==> config.mk <==
export PLATFORM = asap7
export DESIGN_NAME = id_stage_pipe
export DESIGN_NICKNAME = d
export VERILOG_FILES = /design/src/rtl/id_stage_pipe.sv
export SDC_FILE = /design/constraint.sdc
export NUM_CORES = 2
export LEC_CHECK = 0
export BUFFER_PORTS_ARGS = -buffer_cell BUFx2_ASAP7_75t_R
export CORE_MARGIN = 1
export CORE_UTILIZATION = 60
export CORNER = TC
export CTS_BUF_LIST = BUFx8_ASAP7_75t_R
export CTS_CLUSTER_DIAMETER = 40
export DETAILED_ROUTE_END_ITERATION = 12
export HOLD_SLACK_MARGIN = 15.0
export PLACE_DENSITY = 0.82
export SYNTH_ARGS = -nofsm -noshare
export SYNTH_HDL_FRONTEND = slang
export SYNTH_SLANG_ARGS = --single-unit
==> constraint.sdc <==
# times in ps, capacitances in fF
create_clock -name clk -period 4140 [get_ports clk]
set_clock_uncertainty 10 [all_clocks]
set_input_delay 621 -clock clk [delete_from_list [all_inputs] [get_ports clk]]
set_output_delay 621 -clock clk [all_outputs]
set_load 5 [all_outputs]
==> src/rtl/id_stage_pipe.sv <==
// MIPS decode stage: decoder, bypassed register file, immediate extension,
// branch resolution, hazard stall and a registered ID/EX pipeline register.
module id_stage_pipe #(
    parameter int DATA_W      = 32,
    parameter int REG_AW      = 5,
    parameter int BR_SHIFT    = 2,
    parameter int STALL_CNT_W = 16
) (
    input  logic                   clk,
    input  logic                   reset,
    input  logic                   in_valid,
    input  logic [31:0]            instruction,
    input  logic [DATA_W-1:0]      pc_in,
    input  logic                   flush,
    input  logic                   wb_en,
    input  logic [REG_AW-1:0]      wb_addr,
    input  logic [DATA_W-1:0]      wb_data,
    output logic                   stall,
    output logic                   branch_taken,
    output logic [DATA_W-1:0]      branch_target,
    output logic                   ex_valid,
    output logic                   ex_wr_reg,
    output logic                   ex_is_lw,
    output logic                   ex_mem_write,
    output logic                   ex_mem_to_reg,
    output logic                   ex_alu_src_b,
    output logic [2:0]             ex_alu_op,
    output logic [DATA_W-1:0]      ex_rs_data,
    output logic [DATA_W-1:0]      ex_rt_data,
    output logic [DATA_W-1:0]      ex_imm,
    output logic [REG_AW-1:0]      ex_rs,
    output logic [REG_AW-1:0]      ex_rt,
    output logic [REG_AW-1:0]      ex_targ,
    output logic [STALL_CNT_W-1:0] stall_count
);
    localparam int NREG = 1 << REG_AW;

    typedef enum logic [5:0] {
        OP_ADD  = 6'b000000,
        OP_SUB  = 6'b000001,
        OP_OR   = 6'b010000,
        OP_AND  = 6'b010001,
        OP_ADDI = 6'b000010,
        OP_ORI  = 6'b010010,
        OP_LW   = 6'b100111,
        OP_SW   = 6'b100110,
        OP_BEQ  = 6'b110000,
        OP_BNE  = 6'b110001,
        OP_B    = 6'b110010
    } op_e;

    typedef struct packed {
        logic              valid;
        logic              wr_reg;
        logic              is_lw;
        logic              mem_write;
        logic              mem_to_reg;
        logic              alu_src_b;
        logic [2:0]        alu_op;
        logic [DATA_W-1:0] rs_data;
        logic [DATA_W-1:0] rt_data;
        logic [DATA_W-1:0] imm;
        logic [REG_AW-1:0] rs;
        logic [REG_AW-1:0] rt;
        logic [REG_AW-1:0] targ;
    } idex_t;

    logic [5:0]        op;
    logic [REG_AW-1:0] rs_a, rt_a, rd_a;
    logic [15:0]       imm16;
    logic [DATA_W-1:0] sext_imm, zext_imm, rs_data, rt_data;

    assign op    = instruction[31:26];
    assign rs_a  = instruction[25:21];
    assign rt_a  = instruction[20:16];
    assign rd_a  = instruction[15:11];
    assign imm16 = instruction[15:0];

    assign sext_imm = {{(DATA_W-16){imm16[15]}}, imm16};
    assign zext_imm = {{(DATA_W-16){1'b0}}, imm16};

    logic [DATA_W-1:0] regs_q [NREG];
    logic [DATA_W-1:0] regs_d [NREG];

    always_comb begin
        regs_d = regs_q;
        if (wb_en && wb_addr != '0) regs_d[wb_addr] = wb_data;
    end

    // Write-first: a same-cycle write-back is visible to the reading instruction.
    always_comb begin
        rs_data = '0;
        rt_data = '0;
        if (rs_a != '0) rs_data = (wb_en && wb_addr == rs_a) ? wb_data : regs_q[rs_a];
        if (rt_a != '0) rt_data = (wb_en && wb_addr == rt_a) ? wb_data : regs_q[rt_a];
    end

    idex_t dec;
    logic  use_rs, use_rt, is_beq, is_bne, is_b, zext;

    always_comb begin
        dec     = '0;
        use_rs  = 1'b0;
        use_rt  = 1'b0;
        is_beq  = 1'b0;
        is_bne  = 1'b0;
        is_b    = 1'b0;
        zext    = 1'b0;
        case (op)
            OP_ADD, OP_SUB, OP_OR, OP_AND: begin
                dec.wr_reg = 1'b1;
                dec.targ   = rd_a;
                use_rs     = 1'b1;
                use_rt     = 1'b1;
                dec.alu_op = (op == OP_ADD) ? 3'd0 : (op == OP_SUB) ? 3'd1 :
                             (op == OP_OR)  ? 3'd2 : 3'd3;
            end
            OP_ADDI: begin
                dec.wr_reg    = 1'b1;
                dec.targ      = rt_a;
                dec.alu_src_b = 1'b1;
                use_rs        = 1'b1;
            end
            OP_ORI: begin
                dec.alu_op    = 3'd2;
                dec.wr_reg    = 1'b1;
                dec.targ      = rt_a;
                dec.alu_src_b = 1'b1;
                use_rs        = 1'b1;
                zext          = 1'b1;
            end
            OP_LW: begin
                dec.wr_reg     = 1'b1;
                dec.targ       = rt_a;
                dec.is_lw      = 1'b1;
                dec.mem_to_reg = 1'b1;
                dec.alu_src_b  = 1'b1;
                use_rs         = 1'b1;
            end
            OP_SW: begin
                dec.mem_write = 1'b1;
                dec.alu_src_b = 1'b1;
                use_rs        = 1'b1;
                use_rt        = 1'b1;
            end
            OP_BEQ: begin
                is_beq = 1'b1;
                use_rs = 1'b1;
                use_rt = 1'b1;
            end
            OP_BNE: begin
                is_bne = 1'b1;
                use_rs = 1'b1;
                use_rt = 1'b1;
            end
            OP_B:    is_b = 1'b1;
            default: ;
        endcase
        dec.valid   = 1'b1;
        dec.rs_data = rs_data;
        dec.rt_data = rt_data;
        dec.imm     = zext ? zext_imm : sext_imm;
        dec.rs      = rs_a;
        dec.rt      = rt_a;
    end

    idex_t ex_q, ex_d;
    logic  hz;

    assign hz = in_valid & ex_q.valid & ex_q.wr_reg & (ex_q.targ != '0) &
                ((use_rs & (ex_q.targ == rs_a)) | (use_rt & (ex_q.targ == rt_a)));

    // Branches resolve in ID, so they must also wait out an ALU producer.
    assign stall         = hz & (ex_q.is_lw | is_beq | is_bne) & ~flush;
    assign branch_taken  = in_valid & ~stall & ~flush &
                           (is_b | (is_beq & (rs_data == rt_data)) | (is_bne & (rs_data != rt_data)));
    assign branch_target = pc_in + (sext_imm << BR_SHIFT);

    always_comb begin
        ex_d = dec;
        if (!in_valid || stall || flush) ex_d = '0;
    end

    logic [STALL_CNT_W-1:0] cnt_q, cnt_d;

    always_comb begin
        cnt_d = cnt_q;
        if (stall && !(&cnt_q)) cnt_d = cnt_q + 1'b1;
    end

    always_ff @(posedge clk or posedge reset) begin
        if (reset) begin
            ex_q  <= '0;
            cnt_q <= '0;
            for (int i = 0; i < NREG; i++) regs_q[i] <= '0;
        end else begin
            ex_q   <= ex_d;
            cnt_q  <= cnt_d;
            regs_q <= regs_d;
        end
    end

    assign ex_valid      = ex_q.valid;
    assign ex_wr_reg     = ex_q.wr_reg;
    assign ex_is_lw      = ex_q.is_lw;
    assign ex_mem_write  = ex_q.mem_write;
    assign ex_mem_to_reg = ex_q.mem_to_reg;
    assign ex_alu_src_b  = ex_q.alu_src_b;
    assign ex_alu_op     = ex_q.alu_op;
    assign ex_rs_data    = ex_q.rs_data;
    assign ex_rt_data    = ex_q.rt_data;
    assign ex_imm        = ex_q.imm;
    assign ex_rs         = ex_q.rs;
    assign ex_rt         = ex_q.rt;
    assign ex_targ       = ex_q.targ;
    assign stall_count   = cnt_q;

endmodule

## After elaboration in Yosys (flattened, before gate mapping)

Index checks and enable logic that the tools add are counted.

- Word-level logic and storage cells: 142
- Bits in registers: 1,160
- Bits of input ports: 106
- Bits in read-only memories: 0
- Memory bits (writable): 0
- Memories: 0
- Bits in latches: 0
- Output and inout bits: 170

- Add/sub/neg operators: 2
- Mux-type cells: 30
- Shift-type cells: 0
- Bitwise gates (word level): 23
- Order comparisons: 4
- Div/mod/pow operators: 0
- Multiply operators: 0
- Equal/unequal tests: 16
- Reduce and logical (&&, ||, !) cells: 21

Operators by type and width:

| kind | number |
|---|---|
| $bwmux 1024 | 1 |
| $bmux 32 s5 | 2 |
| $mux 32 | 10 |
| $demux 32 s5 | 1 |
| $mux 120 | 1 |
| $add 32x32->32 | 1 |
| $eq 32x32->1 | 1 |
| $ne 32x32->1 | 1 |
| $eq 6x6->1 const B | 5 |
| $eq 5x5->1 | 4 |
| $reduce_bool 5->1 | 4 |
| $eq 6x5->1 const B | 3 |
| $ge 6x6->1 const B | 3 |
| $not 5->6 | 3 |
| $add 16x1->16 const B | 1 |
| $reduce_and 16->1 | 1 |
| $reduce_or 7->1 | 2 |
| $and 1x1->1 | 13 |
| $mux 1 | 11 |
| $pmux 5 s2 | 1 |
| $reduce_or 10->1 | 1 |
| $reduce_or 4->1 | 2 |
| $eq 6x1->1 const B | 1 |
| $eq 6x2->1 const B | 1 |
| 10 further kinds | 22 |

## Logic depth before layout (Yosys ltp)

- Depth in word-level cells: 12
- Mapped depth: 16
- Mapped depth without buffers: 14

## Least setup slack after synthesis

No wires, ideal clock.

- Kind: input to output
- Start point: in wb_addr[4]
- End point: out branch_taken
- Cell stages on the path: 13
- Path buffers: 2
- Required time: 3,509.0 ps
- Data arrival time: 1,078.4 ps
- Setup slack: 2,430.6 ps
- Cells stage by stage: BUFx3 -> INVx1 -> AO222x2 -> NOR2x1 -> AND3x1 -> BUFx2 -> AO221x1 -> XNOR2x2 -> OR5x1 -> OR5x1 -> OA31x2 -> XNOR2x1 -> AND5x1

- Longest elaborated chain between the ends: 9
- Elaborated cells between the ends (all ways): 15
- Classes of those cells: eq/ne: 4; mux: 4; bitwise: 5; reduce/logical: 2

RTL lines:

| element | RTL line | RTL |
|---|---|---|
| from (decl) | 16 | `input logic [REG_AW-1:0] wb_addr,` |
| $eq 5x5->1, on equally long branches | 94, 95 |  |
| $logic_and 1x1->1, on equally long branches | 94, 95 |  |
| $mux 32, on equally long branches (2 in series) | 94, 95 |  |
| $eq 32x32->1 | 176 | `(is_b \| (is_beq & (rs_data == rt_data)) \| (is_bne & (rs_data != rt_data)));` |
| $and 1x1->1 | 176 |  |
| $or 1x1->1 | 176 |  |
| $or 1x1->1 (*) | 176 |  |
| $and 1x1->1 (*) | 175 | `assign branch_taken = in_valid & ~stall & ~flush &` |
| to (decl) | 19 | `output logic branch_taken,` |

Every way passes the cells marked *; elsewhere a longest branch is shown, timed or not.

## Worst setup path after layout

- Start point: in instruction[21]
- End point: out branch_taken

- Longest elaborated chain between the ends: 11
- Elaborated cells between the ends (all ways): 25
- Classes of those cells: eq/ne: 4; mux: 5; bitwise: 14; reduce/logical: 2

RTL lines:

| element | RTL line | RTL |
|---|---|---|
| from (decl) | 12 | `input logic [31:0] instruction,` |
| $not 5->6 (implied by the code) | 94 | `if (rs_a != '0) rs_data = (wb_en && wb_addr == rs_a) ? wb_data : regs_q[rs_a];` |
| $bmux 32 s5 | 94 |  |
| $mux 32 (implied by the code) (2 in series) | 94 |  |
| $mux 32 (2 in series) | 94 |  |
| $eq 32x32->1 | 176 |  |
| $and 1x1->1 | 176 |  |
| $or 1x1->1 (2 in series) | 176 |  |
| $and 1x1->1 (*) | 175 |  |

Every way passes the cells marked *; elsewhere a longest branch is shown, timed or not. The select of a mux whose other input is x is not followed.

==> implementation parameters <==
Parameter                              Value

Run status
  Result of the run ... finished with violations
  Failing checks ... slew limit

Drt
  Number of vias per cell after detailed routing ... slightly above 9
  Number of iterations in the first detailed-routing pass ... 6
  Wirelength, routed ... about 33000 um
  Post-route ant nets ... 0
  Average wire per cell in the routed design ... between 3 and 4 um
  Remaining DRCs ... 0
  Via count ... roughly 86k
  First-iteration detailed-routing DRC count ... between 3k and 4k

Floorplan
  IO Pins ... 276
  Die boundary width ... ~44 um
  Chip Height ... around 44 um
  Full die area ... between 0.0015 and 0.002 mm^2
  # rows ... between 150 and 200
  Floorplan core area ... 0.001733 mm^2
  Initial Util ... about three fifths

Job
  Reported max-cap violation count ... 0

STA
  Final Max Slew Viols ... roughly 150
  Number of setup violations in the final report ... 0
  Final clock period utilization by the worst path ... 52.46%
  Worst relative slew slack ... -22.72%
  Number of hold-slack violations in the final timing report ... 0
  Actual transition at the worst max-transition pin ... approximately 400 ps
  Final Worst Setup Slack ... 1968 ps
  Time the final worst path needs with I/O delays and setup ... 2172 ps
  Tightest hold margin ... about 53 ps
  Setup repair after global routing missed its margin ... false
  Final total negative setup slack ... 0 ps
  Timing-limited maximum frequency ... approximately 0.46 GHz

Critical path
  Top fanout value on the critical path ... 99
  Critical setup path kind ... input port to output port
  Reg-to-Reg End ... ex_rt_data[7]
  Path depth of the worst reg2reg path ... 8
  Arr. time, crit path ... 1541 ps
  Critical path endpoint category ... output port
  Launching element type of the critical path ... input port
  Reg2reg setup slack ... between 3000 and 4000 ps
  Crit path required time ... between 3000 and 4000 ps
  Launching point of the worst reg2reg path ... ex_targ[3]

Layout
  Final core utilization ... approximately 64%
  Area growth from synthesis to layout ... 6.334%
  # fillers ... ~8.7k
  Finished Cell Area ... ~0.0011 mm^2
  Flip-flop count of the largest register, all copies and words added ... approximately 990
  Non-filler cells in the finished layout ... 9303
  Diodes inserted ... 0
  Proportion of layout cells with a drive suffix above 1 ... between 30% and 40%
  Area of all sequential standard cells ... ~420 um^2
  Final nets ... just under 9k
  Largest register by flop count ... regs_q
  Multi-input combinational cell area ... about 530 um^2

Synth
  Part of the Yosys area used for sequential elements ... 40.27%
  Synth async-reset ratio ... 100.0%
  Synth Register Bits ... 1111
  Yosys synthesis warning count ... 1
  Syn_area_per_cell ... ~0.13 um^2
  Cell count after synthesis ... roughly 8.0k
  Mapped cell area ... ~0.0010 mm^2
  Count of different cell masters after synthesis ... 48
  Most used DFF post-synth ... DFFASRHQNx1_ASAP7_75t_R

Power
  Worst-case vdd ir drop ... around 320 uV
  Switching portion of total power ... 32.79%
  Total power of the final layout ... ~1 mW
  Portion of total power attributed to sequential cells ... 41.4%
  Power density relative to cell area ... ~900 mW/mm^2
  Switching power total ... between 0.3 and 0.4 mW
  Gate power share ... 33.0%
  Leakage component of the power ... approximately 770 nW
  Cell-internal power ... around 0.68 mW
  Clock power share ... 25.6%

GRT
  Total Routing Usage GR ... between 20% and 30%
  Global-route track usage on M4 ... between 10 and 15%
  Vias in the first global route ... 72.32k
  First-pass GRT wire length ... 46720 um
  Total global routing overflow ... 0
  Busiest grt layer ... M2
  M2 layer usage reported by global route ... between 40 and 50%
  Largest net degree at the start of global routing ... around 160
  M3 Use GR ... approximately two fifths

Place
  Setup slack at placement ... between 2000 and 2500 ps
  Total placed cells including tap cells ... about 9.1k
  DP Wirelength ... 19190 um
  Weighted congestion at the end of routability-driven global placement ... 0.6395
  Total cell area at the placement stage ... 0.001078 mm^2
  IO buf count ... 270

Min path
  Worst Hold Path Cells ... 1
  Hold path startpoint ... stall_count[15]
  End point of the most critical hold path ... stall_count[14]
  Hold Path Class ... register to register

Clocking
  Clock net sink count ... approximately 1.1k
  Number of CTS-inserted buffers ... roughly 140
  CTS Root Buffer Type ... BUFx8_ASAP7_75t_R
  Post-CTS Setup Repair Bufs ... 0
  Hold-fix buffer count after cts ... 0
  Clock tree from TritonCTS ... built
  Buffer depth of the longest clock path ... 3
  # H-tree levels ... 4
  Clock latency of the later-clocked register in the worst-skew pair ... 114 ps
  CTS resizes ... 0
  CTS clock-pin slew for the worst setup and hold paths ... between 15 and 20 ps
## cells in the mapped netlist, drive strengths merged, types with 2 or more instances
| master | number | share of area, % |
|---|---|---|
| AND3 | 80 | 0.67 |
| OR2 | 94 | 0.79 |
| AO21 | 717 | 6.0 |
| DFFASRHQN | 1111 | 40 |
| AO33 | 4 | 0.056 |
| OAI21 | 73 | 0.81 |
| OR4 | 49 | 0.48 |
| MAJ | 13 | 0.16 |
| OR5 | 16 | 0.18 |
| OR3 | 143 | 1.2 |
| AND2 | 189 | 1.6 |
| AOI221 | 2 | 0.039 |
| OA33 | 35 | 0.49 |
| AO32 | 39 | 0.43 |
| NAND2 | 1434 | 12 |
| NOR2 | 92 | 0.77 |
| AOI22 | 4 | 0.056 |
| NOR3 | 7 | 0.11 |
| INV | 769 | 3.2 |
| AND5 | 5 | 0.056 |
| OA21 | 1217 | 12 |
| XNOR2 | 55 | 0.85 |
| AOI21 | 24 | 0.27 |
| OA211 | 792 | 8.8 |
| OA31 | 8 | 0.17 |
| AO221 | 73 | 1.0 |
| AO222 | 6 | 0.10 |
| AO31 | 7 | 0.16 |
| AO211 | 5 | 0.11 |
| OA22 | 8 | 0.11 |
| AOI211 | 15 | 0.25 |
| XOR2 | 46 | 0.71 |
| BUF | 797 | 5.8 |
| OAI22 | 6 | 0.084 |
| AND4 | 19 | 0.19 |
## worst max-delay path by stage
| stage | start | slack, ps | cells past startpoint | endpoint |
|---|---|---|---|---|
| 2_1_floorplan | reset | 385 | 1 | ex_alu_op[0] |
| 3_3_place_gp | instruction[21] | 2047 | 17 | branch_taken |
| 3_5_place_dp | instruction[21] | 2044 | 17 | branch_taken |
| 4_1_cts | instruction[21] | 2041 | 17 | branch_taken |
| 5_1_grt | instruction[21] | 1986 | 17 | branch_taken |
| 6_report | instruction[21] | 1968 | 17 | branch_taken |
## area by class of cell
cell class              instances  share of cell area (%)
flip-flops and latches       1111                   37.87
clock inverters                82                  0.4038
clock buffers                 162                   2.549
inverters                     769                   3.051
multi-input cells            5282                   47.65
tie cells                    1112                   4.374
repair buffers                399                   3.095
well taps                     386                   1.012
## critical path: stages
cell and delay, ps:
BUFx8_ASAP7_75t_R 38, BUFx6f_ASAP7_75t_R 82, BUFx3_ASAP7_75t_R 120, BUFx3_ASAP7_75t_R 115
NAND2x1_ASAP7_75t_R 20, OA211x2_ASAP7_75t_R 44, OR3x1_ASAP7_75t_R 31, AO21x1_ASAP7_75t_R 22
OA211x2_ASAP7_75t_R 37, OR3x1_ASAP7_75t_R 39, AND3x1_ASAP7_75t_R 22, OR3x1_ASAP7_75t_R 28
OR5x1_ASAP7_75t_R 49, OA31x2_ASAP7_75t_R 35, XNOR2x1_ASAP7_75t_R 14, AND5x1_ASAP7_75t_R 42
BUFx2_ASAP7_75t_R 29
## placed cells by master, fill, tap and decap left out, types with 80 or more instances in the layout
| cell | synthesis | routed |
|---|---|---|
| OA21x2_ASAP7_75t_R | 1217 | 1217 |
| NOR2x1_ASAP7_75t_R | 92 | 92 |
| DFFASRHQNx1_ASAP7_75t_R | 1111 | 1111 |
| OR2x2_ASAP7_75t_R | 94 | 94 |
| TIEHIx1_ASAP7_75t_R | 1 | 1111 |
| BUFx8_ASAP7_75t_R | 0 | 164 |
| OA211x2_ASAP7_75t_R | 792 | 792 |
| AO21x1_ASAP7_75t_R | 717 | 717 |
| BUFx2_ASAP7_75t_R | 691 | 265 |
| OR3x1_ASAP7_75t_R | 143 | 143 |
| INVx1_ASAP7_75t_R | 765 | 814 |
| BUFx3_ASAP7_75t_R | 84 | 97 |
| AND2x2_ASAP7_75t_R | 189 | 189 |
| AND3x1_ASAP7_75t_R | 80 | 80 |
| NAND2x1_ASAP7_75t_R | 1434 | 1434 |
## power by group through the flow
stage | registers (mW) | logic (mW) | clock network (mW)
after global placement | 0.422 | 0.321 | 0
after global routing | 0.421 | 0.343 | 0.267
after detailed placement | 0.422 | 0.325 | 0
after CTS | 0.417 | 0.326 | 0.256
after floorplan | 0.435 | 0.291 | 0
final | 0.418 | 0.334 | 0.259
## cell families (layout without fill, tap and decap cells)
group / Yosys count / count (layout) / share of synthesized area (%)
simple gates: 2129 / 2129 / 18.02
other cells: 2 / 1112 / 0.008364
fa+ha+maj: 14 / 14 / 0.1826
compound gates: 3038 / 3038 / 30.91
flops: 1111 / 1111 / 40.27
xor+xnor: 101 / 101 / 1.552
buf+inv: 1566 / 1412 / 9.059
## per-layer routing
layer / vias up / routed length, um / part of all wire (%)
M3: 11020 / 15290 / 46
M7: - / 20 / 0.060
M4: 1192 / 8424 / 25
M6: 2 / 72 / 0.22
M5: 52 / 1294 / 3.9
M1: 27700 / - / -
M2: 45560 / 8225 / 25
Note: power is estimated with default switching activity, not from simulation.
